## src/rtl/arb_pkg.sv

```systemverilog
// Shared arbiter types and one-hot/index helpers.
// Helpers work on a fixed 16-wide vector; callers cast to their own width.
package arb_pkg;

    typedef enum logic [0:0] {StIdle, StGrant} arb_state_e;

    localparam int unsigned MaxReq = 16;
    localparam int unsigned MaxIdw = 4;

    function automatic logic [MaxIdw-1:0] onehot_to_idx(input logic [MaxReq-1:0] onehot);
        logic [MaxIdw-1:0] idx;
        idx = '0;
        for (int i = 0; i < MaxReq; i++) begin
            if (onehot[i]) idx = idx | MaxIdw'(i);
        end
        return idx;
    endfunction

    function automatic logic [MaxReq-1:0] idx_to_onehot(input logic [MaxIdw-1:0] idx);
        logic [MaxReq-1:0] onehot;
        onehot      = '0;
        onehot[idx] = 1'b1;
        return onehot;
    endfunction

endpackage

```

## src/rtl/rr_priority_pick.sv

```systemverilog
// Rotating-priority picker: rotate req by ptr, find first set bit, map back to
// the original requester index.
module rr_priority_pick #(
    parameter int unsigned N   = 4,
    parameter int unsigned IDW = $clog2(N)
) (
    input  logic [N-1:0]   req,
    input  logic [IDW-1:0] ptr,
    output logic [IDW-1:0] winner,
    output logic           any_req
);

    localparam logic [IDW:0] NW = (IDW+1)'(N);

    logic [N-1:0]   rot;
    logic [IDW-1:0] off;
    logic [IDW:0]   pos;
    logic [IDW:0]   sum;
    logic           found;

    always_comb begin
        rot   = '0;
        off   = '0;
        pos   = '0;
        found = 1'b0;
        for (int i = 0; i < N; i++) begin
            pos = {1'b0, ptr} + (IDW+1)'(i);
            if (pos >= NW) pos = pos - NW;
            rot[i] = req[pos[IDW-1:0]];
        end
        for (int i = 0; i < N; i++) begin
            if (!found && rot[i]) begin
                found = 1'b1;
                off   = IDW'(i);
            end
        end
        sum = {1'b0, ptr} + {1'b0, off};
        if (sum >= NW) sum = sum - NW;
        winner  = sum[IDW-1:0];
        any_req = |req;
    end

endmodule

```

## src/rtl/rr_burst_arbiter.sv

```systemverilog
// Round-robin burst arbiter: registered one-hot grant held for up to MAX_BURST
// cycles, one idle turnaround cycle between bursts.
module rr_burst_arbiter #(
    parameter int unsigned N         = 4,
    parameter int unsigned MAX_BURST = 8,
    parameter int unsigned IDW       = $clog2(N)
) (
    input  logic                             clk,
    input  logic                             reset,
    input  logic [N-1:0]                     req,
    input  logic [N-1:0]                     rel,
    output logic [N-1:0]                     gnt,
    output logic [IDW-1:0]                   gnt_id,
    output logic                             gnt_valid,
    output logic [$clog2(MAX_BURST+1)-1:0]   burst_cnt
);
    import arb_pkg::*;

    localparam int unsigned CW = $clog2(MAX_BURST+1);

    arb_state_e     state_q, state_d;
    logic [N-1:0]   gnt_q, gnt_d;
    logic [IDW-1:0] gnt_id_q, gnt_id_d;
    logic [IDW-1:0] ptr_q, ptr_d;
    logic [CW-1:0]  cnt_q, cnt_d;
    logic [IDW-1:0] pick_id;
    logic           any_req;
    logic           burst_end;

    rr_priority_pick #(
        .N   (N),
        .IDW (IDW)
    ) u_pick (
        .req     (req),
        .ptr     (ptr_q),
        .winner  (pick_id),
        .any_req (any_req)
    );

    always_ff @(posedge clk) begin
        if (reset) begin
            state_q  <= StIdle;
            gnt_q    <= '0;
            gnt_id_q <= '0;
            ptr_q    <= '0;
            cnt_q    <= '0;
        end else begin
            state_q  <= state_d;
            gnt_q    <= gnt_d;
            gnt_id_q <= gnt_id_d;
            ptr_q    <= ptr_d;
            cnt_q    <= cnt_d;
        end
    end

    // Release, request drop and expiry collapse into one end event.
    assign burst_end = rel[gnt_id_q] | ~req[gnt_id_q] | (cnt_q == CW'(MAX_BURST-1));

    always_comb begin
        state_d  = state_q;
        gnt_d    = gnt_q;
        gnt_id_d = gnt_id_q;
        ptr_d    = ptr_q;
        cnt_d    = cnt_q;
        case (state_q)
            StIdle: begin
                if (any_req) begin
                    state_d  = StGrant;
                    gnt_d    = N'(idx_to_onehot(MaxIdw'(pick_id)));
                    gnt_id_d = pick_id;
                    cnt_d    = '0;
                end
            end
            StGrant: begin
                if (burst_end) begin
                    state_d  = StIdle;
                    gnt_d    = '0;
                    gnt_id_d = '0;
                    cnt_d    = '0;
                    ptr_d    = (gnt_id_q == IDW'(N-1)) ? '0 : gnt_id_q + 1'b1;
                end else begin
                    cnt_d = cnt_q + 1'b1;
                end
            end
            default: begin
                state_d  = StIdle;
                gnt_d    = '0;
                gnt_id_d = '0;
                cnt_d    = '0;
            end
        endcase
    end

    always_comb begin
        gnt       = gnt_q;
        gnt_id    = gnt_id_q;
        gnt_valid = |gnt_q;
        burst_cnt = cnt_q;
    end

    gnt_onehot_a: assert property (@(posedge clk) disable iff (reset) $onehot0(gnt));
    gnt_id_match_a: assert property (@(posedge clk) disable iff (reset)
        gnt_valid |-> onehot_to_idx(MaxReq'(gnt)) == MaxIdw'(gnt_id));
    gnt_id_idle_a: assert property (@(posedge clk) disable iff (reset)
        !gnt_valid |-> gnt_id == '0);

endmodule

```

## config.mk

```make
export PLATFORM = asap7
export DESIGN_NAME = rr_burst_arbiter
export DESIGN_NICKNAME = d
export VERILOG_FILES = /design/src/rtl/arb_pkg.sv /design/src/rtl/rr_priority_pick.sv /design/src/rtl/rr_burst_arbiter.sv
export SDC_FILE = /design/constraint.sdc
export NUM_CORES = 1
export LEC_CHECK = 0
export ABC_CLOCK_PERIOD_IN_PS = 340
export BUFFER_PORTS_ARGS = -buffer_cell BUFx2_ASAP7_75t_R
export CORE_MARGIN = 0.75
export CORE_UTILIZATION = 35
export CORNER = WC
export DETAILED_ROUTE_END_ITERATION = 8
export PLACE_DENSITY = 0.65
export REMOVE_ABC_BUFFERS = 1
export SYNTH_ARGS = -nofsm -noshare
export SYNTH_HDL_FRONTEND = slang
export SYNTH_SLANG_ARGS = --single-unit
```

## constraint.sdc

```tcl
# times in ps, capacitances in fF
create_clock -name clk -period 340 [get_ports clk]
set_input_delay 51 -clock clk [delete_from_list [all_inputs] [get_ports clk]]
set_output_delay 51 -clock clk [all_outputs]
set_load 3 [all_outputs]
```

# After elaboration in Yosys (flattened, before gate mapping)
# Index checks and enable logic that the tools add are counted.
# word_totals
out_inout_bits	11
inputBits	10
reg_bits	13
# op_classes
order_cmp	12
n_addsub	11
n_eq_ne	4
n_bitwise	4
n_reduce_logical	11
n_mux	38
# op_table
op	n
$mux W2	10
$mux W4	4
$pmux W4 S2	2
$lt A2 B3 Y1 const B	5
$mux W1	13
$bmux W1 S2	6
$ge A3 B3 Y1 const B	4
$sub A2 B1 Y2 const B	5
$reduce_or A4 Y1	2
$add A2 B2 Y3 const B	2
$lt A2 B5 Y1 const B	1
$add A4 B1 Y4 const B	1
$eq A4 B3 Y1 const B	1
$logic_and A1 B1 Y1	4
$pmux W2 S2	1
$reduce_and A2 Y1	2
$add A2 B1 Y3 const B	1
$add A2 B2 Y3	1
$ge A2 B3 Y1 const B	1
$logic_not A1 Y1	3
$add A2 B1 Y2 const B	1
$demux W1 S2	1
$eq A2 B2 Y1 const B	1
$ge A2 B1 Y1 const B	1
5 further kinds	7

# Depth between registers and ports, before layout
# Gate-level depths: netlist of the first run.
# depth
word_depth	23
ltp_mapped	8
mapped_depth_nobuf	5

# Hierarchy
# From an unflattened synthesis of the first run, not the netlist that was laid out.
# hier_totals
cells_unflattened	116
area_unflattened_um2	13.457
# by_module_without_submodules
mod	cells_per_inst	area_per_inst_um2	instances	seq_area_each_um2
rr_burst_arbiter	99	11.664	1	3.791
rr_priority_pick	17	1.793	1	0.000

# Worst setup path before layout of the first run
# Ideal clock, no wire load.
# synth_timing
path_kind	register -> register
startpoint	reg gnt_id_q[1] (netlist: gnt_id[1])
endpoint	reg gnt_q[2] (netlist: gnt[2])
t_required_ps	312.4
t_arrival_ps	347.0
n_path_buf	2
synth_period_minus_slack_ps	374.6
slack_ps	-34.6
setup_time_ps	27.6
stages_incl_launch_ff	8
cell_sequence	DFFHQNx1 INVx2 OR4x1 AND4x1 BUFx6f OAI21x1 AO32x1 BUFx2
# synth_via
elab_chain_len	7
# synth_lines
item	line_no	rtl
start, declared	rr_burst_arbiter.sv:23	logic [IDW-1:0] gnt_id_q, gnt_id_d;
start signal, assigned	rr_burst_arbiter.sv:50	gnt_id_q <= gnt_id_d;
$bmux W1 S2	rr_burst_arbiter.sv:57	assign burst_end = rel[gnt_id_q] | ~req[gnt_id_q] | (cnt_q == CW'(MAX_BURST-1));
$mux W1 (implied by the code)	rr_burst_arbiter.sv:57	
$not A1 Y1	rr_burst_arbiter.sv:57	
$or A1 B1 Y1 * (2 in series)	rr_burst_arbiter.sv:57	
$ne A2 B1 Y1 (no line) *	--	
$reduce_and A2 Y1 (no line) *	--	
end signal, assigned	rr_burst_arbiter.sv:49	gnt_q <= gnt_d;
end, declared	rr_burst_arbiter.sv:22	logic [N-1:0] gnt_q, gnt_d;
# Every way passes the cells marked *; elsewhere a longest branch is shown, timed or not. The select of a mux whose other input is x is not followed.
# A chain may end at the register's enable or synchronous reset.

# Worst setup path after layout of the first run
# layout_timing
startpoint	reg gnt_id_q[0] (netlist: gnt_id[0])
endpoint	reg cnt_q[2] (netlist: burst_cnt[2])
# layout_via
elab_chain_len	7
# layout_lines
item	line_no	rtl
$bmux W1 S2	rr_burst_arbiter.sv:57	
$mux W1 (implied by the code)	rr_burst_arbiter.sv:57	
$not A1 Y1	rr_burst_arbiter.sv:57	
$or A1 B1 Y1 * (2 in series)	rr_burst_arbiter.sv:57	
$mux W4 *	rr_burst_arbiter.sv:75	if (burst_end) begin
$pmux W4 S2 *	rr_burst_arbiter.sv:65	case (state_q)
end signal, assigned	rr_burst_arbiter.sv:52	cnt_q <= cnt_d;
end, declared	rr_burst_arbiter.sv:25	logic [CW-1:0] cnt_q, cnt_d;
# Marked as above.

==> results_tabular.tex, run 1 <==
\begin{tabular}{lr}
\hline
Metric & Value \\
\hline
\multicolumn{2}{l}{\textbf{Run status}} \\
Result of the run & complete, no violations \\
\multicolumn{2}{l}{\textbf{STA}} \\
Setup WS post-layout & 7.192 ps \\
Max-Slew Margin vs Limit & 0.7200 \\
Hold Worst Slack & 20.59 ps \\
Transition time at the pin with the least slew margin & 89.60 ps \\
Hold violation total from the final report & 0 \\
Max-slew violation count & 0 \\
Endpoints failing setup & 0 \\
Setup skew after layout & 4.053 ps \\
Setup repair after global routing missed its margin & true \\
Aggregate negative setup slack & 0 ps \\
Clock period minus worst slack & 332.8 ps \\
Period utilisation layout & 0.9788 \\
Fmax & 3005 MHz \\
\multicolumn{2}{l}{\textbf{Yosys}} \\
Total standard cell area after synthesis & 13.62 µm² \\
Area share of the leading cell type in the synthesized netlist & 0.2784 \\
Synthesis Warnings & 1 \\
Commonest cells in the synthesized netlist & 17 x INVx1, 13 x DFFHQNx1, 9 x OR3x1 \\
Most numerous cell in the Yosys netlist & INVx1 \\
Flip-flop and latch count after synthesis & 13 \\
Cell type contributing the most total cell area after synthesis & DFFHQNx1 \\
Share of synthesized area occupied by flip-flops and latches & 0.2784 \\
Cells after synthesis & 111 \\
Top\_reg\_cell synth & DFFHQNx1 \\
Count of distinct cell types in the synthesized netlist & 30 \\
Asr flop ratio synth & 0 \\
Most area-consuming cells after synthesis & DFFHQNx1 28\%, OR3x1 5.8\%, INVx1 5.5\% \\
Average cell area after synthesis & 0.1227 µm² \\
\multicolumn{2}{l}{\textbf{Routing}} \\
Vias per cell & 6.043 \\
DRC violation count after routing & 0 \\
Vias & 1130 \\
Final routed wire length divided by cell count & 1.412 µm \\
Number of detailed-routing iterations run before antenna repair & 2 \\
Antenna viol nets, final & 0 \\
Drt initial violations & 3 \\
Total Wirelength & 264 µm \\
\multicolumn{2}{l}{\textbf{Place}} \\
Hpwl dp & 211.1 µm \\
Final Wtd Congestion & 0.5041 \\
PortBufs & 20 \\
Worst slack after detailed placement & -14.73 ps \\
Post-Place Cell Area & 16.56 µm² \\
Post-Place Cells & 182 \\
\multicolumn{2}{l}{\textbf{Final layout}} \\
Share of post-route cells with drive strength above 1 & 0.4336 \\
Antenna cells & 0 \\
Final instance count without filler cells & 187 \\
Post-route cell area & 16.99 µm² \\
NumNets Final & 154 \\
Synthesis-to-layout area growth & 24.73\% \\
\multicolumn{2}{l}{\textbf{GRT}} \\
First-pass GRT wire length & 430 µm \\
Congestion Overflow GR & 0 \\
Gr usage total & 0.05694 \\
Via count of the first global-routing pass & 1077 \\
Largest net degree at the start of global routing & 11 \\
\multicolumn{2}{l}{\textbf{Run}} \\
Reported max-cap violation count & 0 \\
\multicolumn{2}{l}{\textbf{Setup path}} \\
Endpoint kind of the worst setup timing path & flip-flop \\
Worst Path Arrival & 376 ps \\
Critical path required time & 383 ps \\
Top fanout value on the critical path & 5 \\
Critical path class & flip-flop to flip-flop \\
Type of element launching the critical path & flip-flop \\
\multicolumn{2}{l}{\textbf{Clock tree}} \\
Clock-pin slew on the worst setup and hold paths & 35 ps \\
Post-CTS Setup Bufs & 0 \\
CTS hold repair buffers & 0 \\
Number of buffers created by CTS & 3 \\
Insertion delay of the later-clocked pin in the worst-skew pair & 61 ps \\
Number of levels in the clock H-tree & 1 \\
TritonCTS clock tree & done \\
Master cell of the clock root buffer & BUFx2 \\
Buffer levels on the longest clock path & 2 \\
\# clock sinks & 13 \\
\multicolumn{2}{l}{\textbf{Die}} \\
Starting utilization of the core area & 0.3692 \\
Area of the core & 36.89 µm² \\
Std-Cell Rows & 22 \\
Ports placed on the boundary & 21 \\
Die area & 59.86 µm² \\
Die height & 7.737 µm \\
Die width & 7.737 µm \\
\multicolumn{2}{l}{\textbf{Worst hold path}} \\
Worst hold-check path type & input pin to flip-flop \\
\multicolumn{2}{l}{\textbf{Pwr}} \\
Worst supply voltage drop on vdd & 1.497 mV \\
PwrDens & 5551 nW/µm² \\
Switch Pwr & 30.45 µW \\
Net Sw Frac & 0.3229 \\
Total leakage power & 0.2014 µW \\
Sequential share of power & 0.437 \\
Clock share of power & 0.217 \\
Cell internal pwr & 63.63 µW \\
Proportion of power drawn by combinational gates & 0.347 \\
\hline
\end{tabular}
## area by class of cell
class / count / area, µm²
clock buffer: 4 / 0.2916
tap: 44 / 1.283
sequential: 13 / 3.791
inverter: 19 / 0.8602
fill: 200 / 19.90
multi-input combinational: 69 / 7.844
timing repair buffer: 38 / 2.916
## critical path: stages (launching register included)
cell	delay [ps]
DFFHQNx1	101
INVx2	25
OR4x1	62
AND4x2	44
OR4x1	63
AOI21x1	18
## metrics by stage
stage,total power (µW),utilization
floorplan,63.45,-
global placement,74.24,0.4490
detailed placement,74.65,0.4490
CTS,94.44,0.4573
global route,98.16,0.4605
finish,94.28,0.4605
## routing by layer
metal | wire length, µm | part of all wire | vias to the layer above | GRT usage
M7 | 0 | 0 | - | 0
M6 | 0 | 0 | 0 | 0
M3 | 134 | 0.51 | 82 | 0.1177
M4 | 25 | 0.095 | 19 | 0.02278
M2 | 88 | 0.33 | 569 | 0.1100
M5 | 15 | 0.057 | 0 | 0.02632
M1 | - | - | 460 | -
## layout by cell type, fill, tap and decap left out, types with 3 or more instances in the layout
cell type / n
BUFx2: 40
INVx1: 17
DFFHQNx1: 13
OR3x1: 9
OAI21x1: 6
OR4x1: 5
AO32x1: 5
OA21x2: 5
OA211x2: 4
AOI211x1: 4
NAND2x1: 4
AOI21x1: 4
AND3x1: 3
## registers in the layout (all words and copies together), names as in the netlist
signal	flops
state_q	1
ptr_q	2
burst_cnt	4
gnt	4
gnt_id	2
## path summary, 6_finish.rpt
| check | start | endpoint | slack [ps] | cells after the start |
|---|---|---|---|---|
| hold / removal | reset | burst_cnt[2]$_SDFFE_PP0P_ | 21 | 2 |
| setup reg to reg | gnt_id[0]$_SDFFE_PP0P_ | burst_cnt[2]$_SDFFE_PP0P_ | 7 | 5 |
| hold reg to reg | burst_cnt[3]$_SDFFE_PP0P_ | burst_cnt[3]$_SDFFE_PP0P_ | 91 | 1 |
| setup / recovery | gnt_id[0]$_SDFFE_PP0P_ | burst_cnt[2]$_SDFFE_PP0P_ | 7 | 5 |
## cell families (layout without fill, tap and decap cells)
family          after synthesis  after routing  share of synthesized area
compound gates               35             35                     0.3266
xor+xnor                      1              1                    0.01178
buf+inv                      30             61                     0.1552
flops                        13             13                     0.2784
simple gates                 32             33                     0.2281
## power groups by stage
stage | clock, µW | sequential (µW) | combinational (µW)
after floorplan | 0 | 43.9 | 19.5
after global placement | 0 | 42.5 | 31.7
after detailed placement | 0 | 42.6 | 32.1
after CTS | 21.1 | 41.1 | 32.2
after global routing | 22.5 | 41.2 | 34.5
final | 20.4 | 41.2 | 32.7
## repair_timing
action,in CTS,in global routing
setup endpoints to repair,11,7
pin swaps,0,2
cloned,0,1
gates resized for setup,1,1
No activity file was read; power rests on OpenSTA's default activity.
==> inputs of run 2 (changes only) <==
--- a/config.mk
+++ b/config.mk
@@ -5,13 +5,14 @@
 export SDC_FILE = /design/constraint.sdc
 export NUM_CORES = 1
 export LEC_CHECK = 0
+export ABC_AREA = 1
 export ABC_CLOCK_PERIOD_IN_PS = 340
 export BUFFER_PORTS_ARGS = -buffer_cell BUFx2_ASAP7_75t_R
 export CORE_MARGIN = 0.75
 export CORE_UTILIZATION = 35
 export CORNER = WC
 export DETAILED_ROUTE_END_ITERATION = 8
-export PLACE_DENSITY = 0.65
+export PLACE_DENSITY = 0.64
 export REMOVE_ABC_BUFFERS = 1
 export SYNTH_ARGS = -nofsm -noshare
 export SYNTH_HDL_FRONTEND = slang
==> results_tabular.tex, run 2 <==
\begin{tabular}{lr}
\hline
Metric & Value \\
\hline
\multicolumn{2}{l}{\textbf{Run status}} \\
Result of the run & finished with violations \\
Violated checks & negative setup slack \\
\multicolumn{2}{l}{\textbf{Pwr}} \\
Worst supply voltage drop on vdd & 1.961 mV (+31\%) \\
Total leakage power & 0.2879 µW (+43\%) \\
PwrDens & 10150 nW/µm² (+83\%) \\
\multicolumn{2}{l}{\textbf{Run}} \\
Reported max-cap violation count & 0 (unchanged) \\
\multicolumn{2}{l}{\textbf{GRT}} \\
Largest net degree at the start of global routing & 10 (-1) \\
Gr usage total & 0.05679 (-0.0001409) \\
Via count of the first global-routing pass & 1383 (+28\%) \\
Congestion Overflow GR & 0 (unchanged) \\
First-pass GRT wire length & 562 µm (+31\%) \\
\multicolumn{2}{l}{\textbf{Yosys}} \\
Most area-consuming cells after synthesis & DFFHQNx1 21\%, NAND2x1 11\%, AOI21x1 11\% \\
Average cell area after synthesis & 0.1155 µm² (-5.9\%) \\
Count of distinct cell types in the synthesized netlist & 27 (-10\%) \\
Area share of the leading cell type in the synthesized netlist & 0.2131 (-0.06526) \\
Share of synthesized area occupied by flip-flops and latches & 0.2131 (-0.06526) \\
Cell type contributing the most total cell area after synthesis & DFFHQNx1 \\
Flip-flop and latch count after synthesis & 13 (unchanged) \\
Cells after synthesis & 154 (+39\%) \\
Commonest cells in the synthesized netlist & 23 x NAND2x1, 20 x INVx1, 17 x AOI21x1 \\
Total standard cell area after synthesis & 17.79 µm² (+31\%) \\
Synthesis Warnings & 1 (unchanged) \\
Asr flop ratio synth & 0 (unchanged) \\
Top\_reg\_cell synth & DFFHQNx1 \\
Most numerous cell in the Yosys netlist & NAND2x1 \\
\multicolumn{2}{l}{\textbf{STA}} \\
Hold violation total from the final report & 0 (unchanged) \\
Max-Slew Margin vs Limit & 0.6779 (-0.04209) \\
Max-slew violation count & 0 (unchanged) \\
Setup WS post-layout & -73.13 ps (-80.32 ps) \\
Endpoints failing setup & 13 (+13) \\
Transition time at the pin with the least slew margin & 103.1 ps (+13.47 ps) \\
Period utilisation layout & 1.215 (+0.2362) \\
Fmax & 2421 MHz (-19\%) \\
Setup skew after layout & 5.123 ps (+1.071 ps) \\
Clock period minus worst slack & 413.1 ps (+80.32 ps) \\
Setup repair after global routing missed its margin & true \\
Aggregate negative setup slack & -612.2 ps (-612.2 ps) \\
Hold Worst Slack & 23.27 ps (+2.675 ps) \\
\multicolumn{2}{l}{\textbf{Clock tree}} \\
Number of buffers created by CTS & 3 (unchanged) \\
TritonCTS clock tree & done \\
Buffer levels on the longest clock path & 2 (unchanged) \\
\# clock sinks & 13 (unchanged) \\
Master cell of the clock root buffer & BUFx2 \\
Clock-pin slew on the worst setup and hold paths & 42 ps (+7 ps) \\
Insertion delay of the later-clocked pin in the worst-skew pair & 63 ps (+2 ps) \\
Number of levels in the clock H-tree & 1 (unchanged) \\
\multicolumn{2}{l}{\textbf{Setup path}} \\
Worst path bufs/invs & 1 (unchanged) \\
Endpoint kind of the worst setup timing path & flip-flop \\
Type of element launching the critical path & flip-flop \\
Ordered cell list for the critical path & BUFx6f -> XOR2x2 -> NAND2x1 -> NAND2x1 -> AOI211x1 -> AOI21x1 -> OAI21x1 -> AOI21x1 \\
Critical path required time & 381 ps (-2 ps) \\
CP peak stage delay & 94 ps (-7 ps) \\
Top fanout value on the critical path & 7 (+2) \\
Worst Path Arrival & 454 ps (+78 ps) \\
Slowest CP cell & DFFHQNx1 \\
Critical path class & flip-flop to flip-flop \\
Delay-heaviest family, CP & compound AO/OA/AOI/OAI gates \\
\multicolumn{2}{l}{\textbf{Final layout}} \\
Most frequent cells in the layout & 45 x BUFx2, 21 x NAND2x1, 20 x INVx1 \\
Synthesis-to-layout area growth & 35.24\% \\
NumNets Final & 221 (+44\%) \\
Final instance count without filler cells & 262 (+40\%) \\
Antenna cells & 0 (unchanged) \\
Most frequent standard cell in the layout excluding fill and tap cells & BUFx2 \\
Share of post-route cells with drive strength above 1 & 0.4476 (+0.01405) \\
Post-route cell area & 24.06 µm² (+42\%) \\
\multicolumn{2}{l}{\textbf{Place}} \\
Final Wtd Congestion & 0.5539 (+9.9\%) \\
Hpwl dp & 271.7 µm (+29\%) \\
Post-Place Cell Area & 22.37 µm² (+35\%) \\
Post-Place Cells & 252 (+38\%) \\
PortBufs & 20 (unchanged) \\
\multicolumn{2}{l}{\textbf{Die}} \\
Area of the core & 49.66 µm² (+35\%) \\
Die area & 74.44 µm² (+24\%) \\
Die height & 8.628 µm (+12\%) \\
Starting utilization of the core area & 0.3582 (-0.01098) \\
Std-Cell Rows & 26 (+18\%) \\
Die width & 8.628 µm (+12\%) \\
Ports placed on the boundary & 21 (unchanged) \\
\multicolumn{2}{l}{\textbf{Routing}} \\
Vias & 1361 (+20\%) \\
Total Wirelength & 313 µm (+19\%) \\
Number of detailed-routing iterations run before antenna repair & 2 (unchanged) \\
Drt initial violations & 6 (+3) \\
Final routed wire length divided by cell count & 1.195 µm (-15\%) \\
Antenna viol nets, final & 0 (unchanged) \\
Vias per cell & 5.195 (-14\%) \\
DRC violation count after routing & 0 (unchanged) \\
\multicolumn{2}{l}{\textbf{Worst hold path}} \\
Worst hold-check path type & input pin to flip-flop \\
\hline
\end{tabular}
[run 2: changes by cell type in the layout (fill, tap and decap cells not counted), moves of 6 or more]
cell,previous run,this run
NAND2x2,0,7
NOR2x2,0,8
NOR2x1,2,8
BUFx3,0,10
AOI21x1,4,17
OAI21x1,6,16
NAND2x1,4,21
[run 2: report_power, final]
group	internal [µW]	total (µW)	switching, µW
registers	46.8	51.5	4.68
clock network	16.7	29.6	12.9
logic	73.0	163	89.8
[run 2: path summary, 6_finish.rpt]
kind | from | end | depth (start not counted) | slack (ps)
hold / removal | reset | gnt[0]$_SDFFE_PP0P_ | 2 | 23
setup reg to reg | ptr_q[0]$_SDFFE_PP0P_ | gnt[2]$_SDFFE_PP0P_ | 8 | -73
setup / recovery | ptr_q[0]$_SDFFE_PP0P_ | gnt[2]$_SDFFE_PP0P_ | 8 | -73
hold reg to reg | burst_cnt[3]$_SDFFE_PP0P_ | burst_cnt[3]$_SDFFE_PP0P_ | 1 | 80
[run 2: cell type report]
class	count	area (µm²)
Inverter	26	1.225
Multi-Input combinational cell	109	12.29
Sequential cell	13	3.791
Timing Repair Buffer	58	4.811
Fill cell	283	25.60
Clock buffer	4	0.4228
Tap cell	52	1.516
[run 2: logic make-up after synthesis]
group	Yosys count	share of synthesized area
flip-flops	13	0.2131
AND/OR/NAND/NOR	66	0.3803
XOR/XNOR	3	0.02787
AO/OA/AOI/OAI	40	0.2598
buffers and inverters	32	0.1189
[run 2: per-stage QoR]
stage                     utilization  total power (µW)  worst slack, ps
after floorplan                     -             164.1           -168.2
after global placement         0.4504             199.8           -66.99
after detailed placement       0.4504             200.3           -71.56
after CTS                      0.4759             238.8           -72.98
after global routing           0.4844             254.8           -91.68
final                          0.4844             244.1           -73.13
[run 2: routing by layer]
metal / vias to the layer above / wire, µm / GRT usage / share of wire
M2: 707 / 138 / 0.1317 / 0.44
M6: 0 / 0 / 0 / 0
M4: 9 / 18 / 0.01526 / 0.058
M3: 43 / 149 / 0.1124 / 0.48
M5: 0 / 7 / 0.01432 / 0.022
M1: 602 / - / - / -
M7: - / 0 / 0 / 0
[run 2: worst reg2reg max path, stage by stage (launching register included)]
cell and delay (ps):
DFFHQNx1 94, BUFx6f 44, XOR2x2 64, NAND2x1 20
NAND2x1 25, AOI211x1 55, AOI21x1 47, OAI21x1 23
AOI21x1 19
[run 2: what timing repair did]
item / 4_1_cts / 5_1_grt
gates cloned: 1 / 0
setup endpoints to repair: 13 / 14
pin swaps: 22 / 8
setup buffers: 3 / 4
hold buffers: 0 / 0
resized for setup: 15 / 7
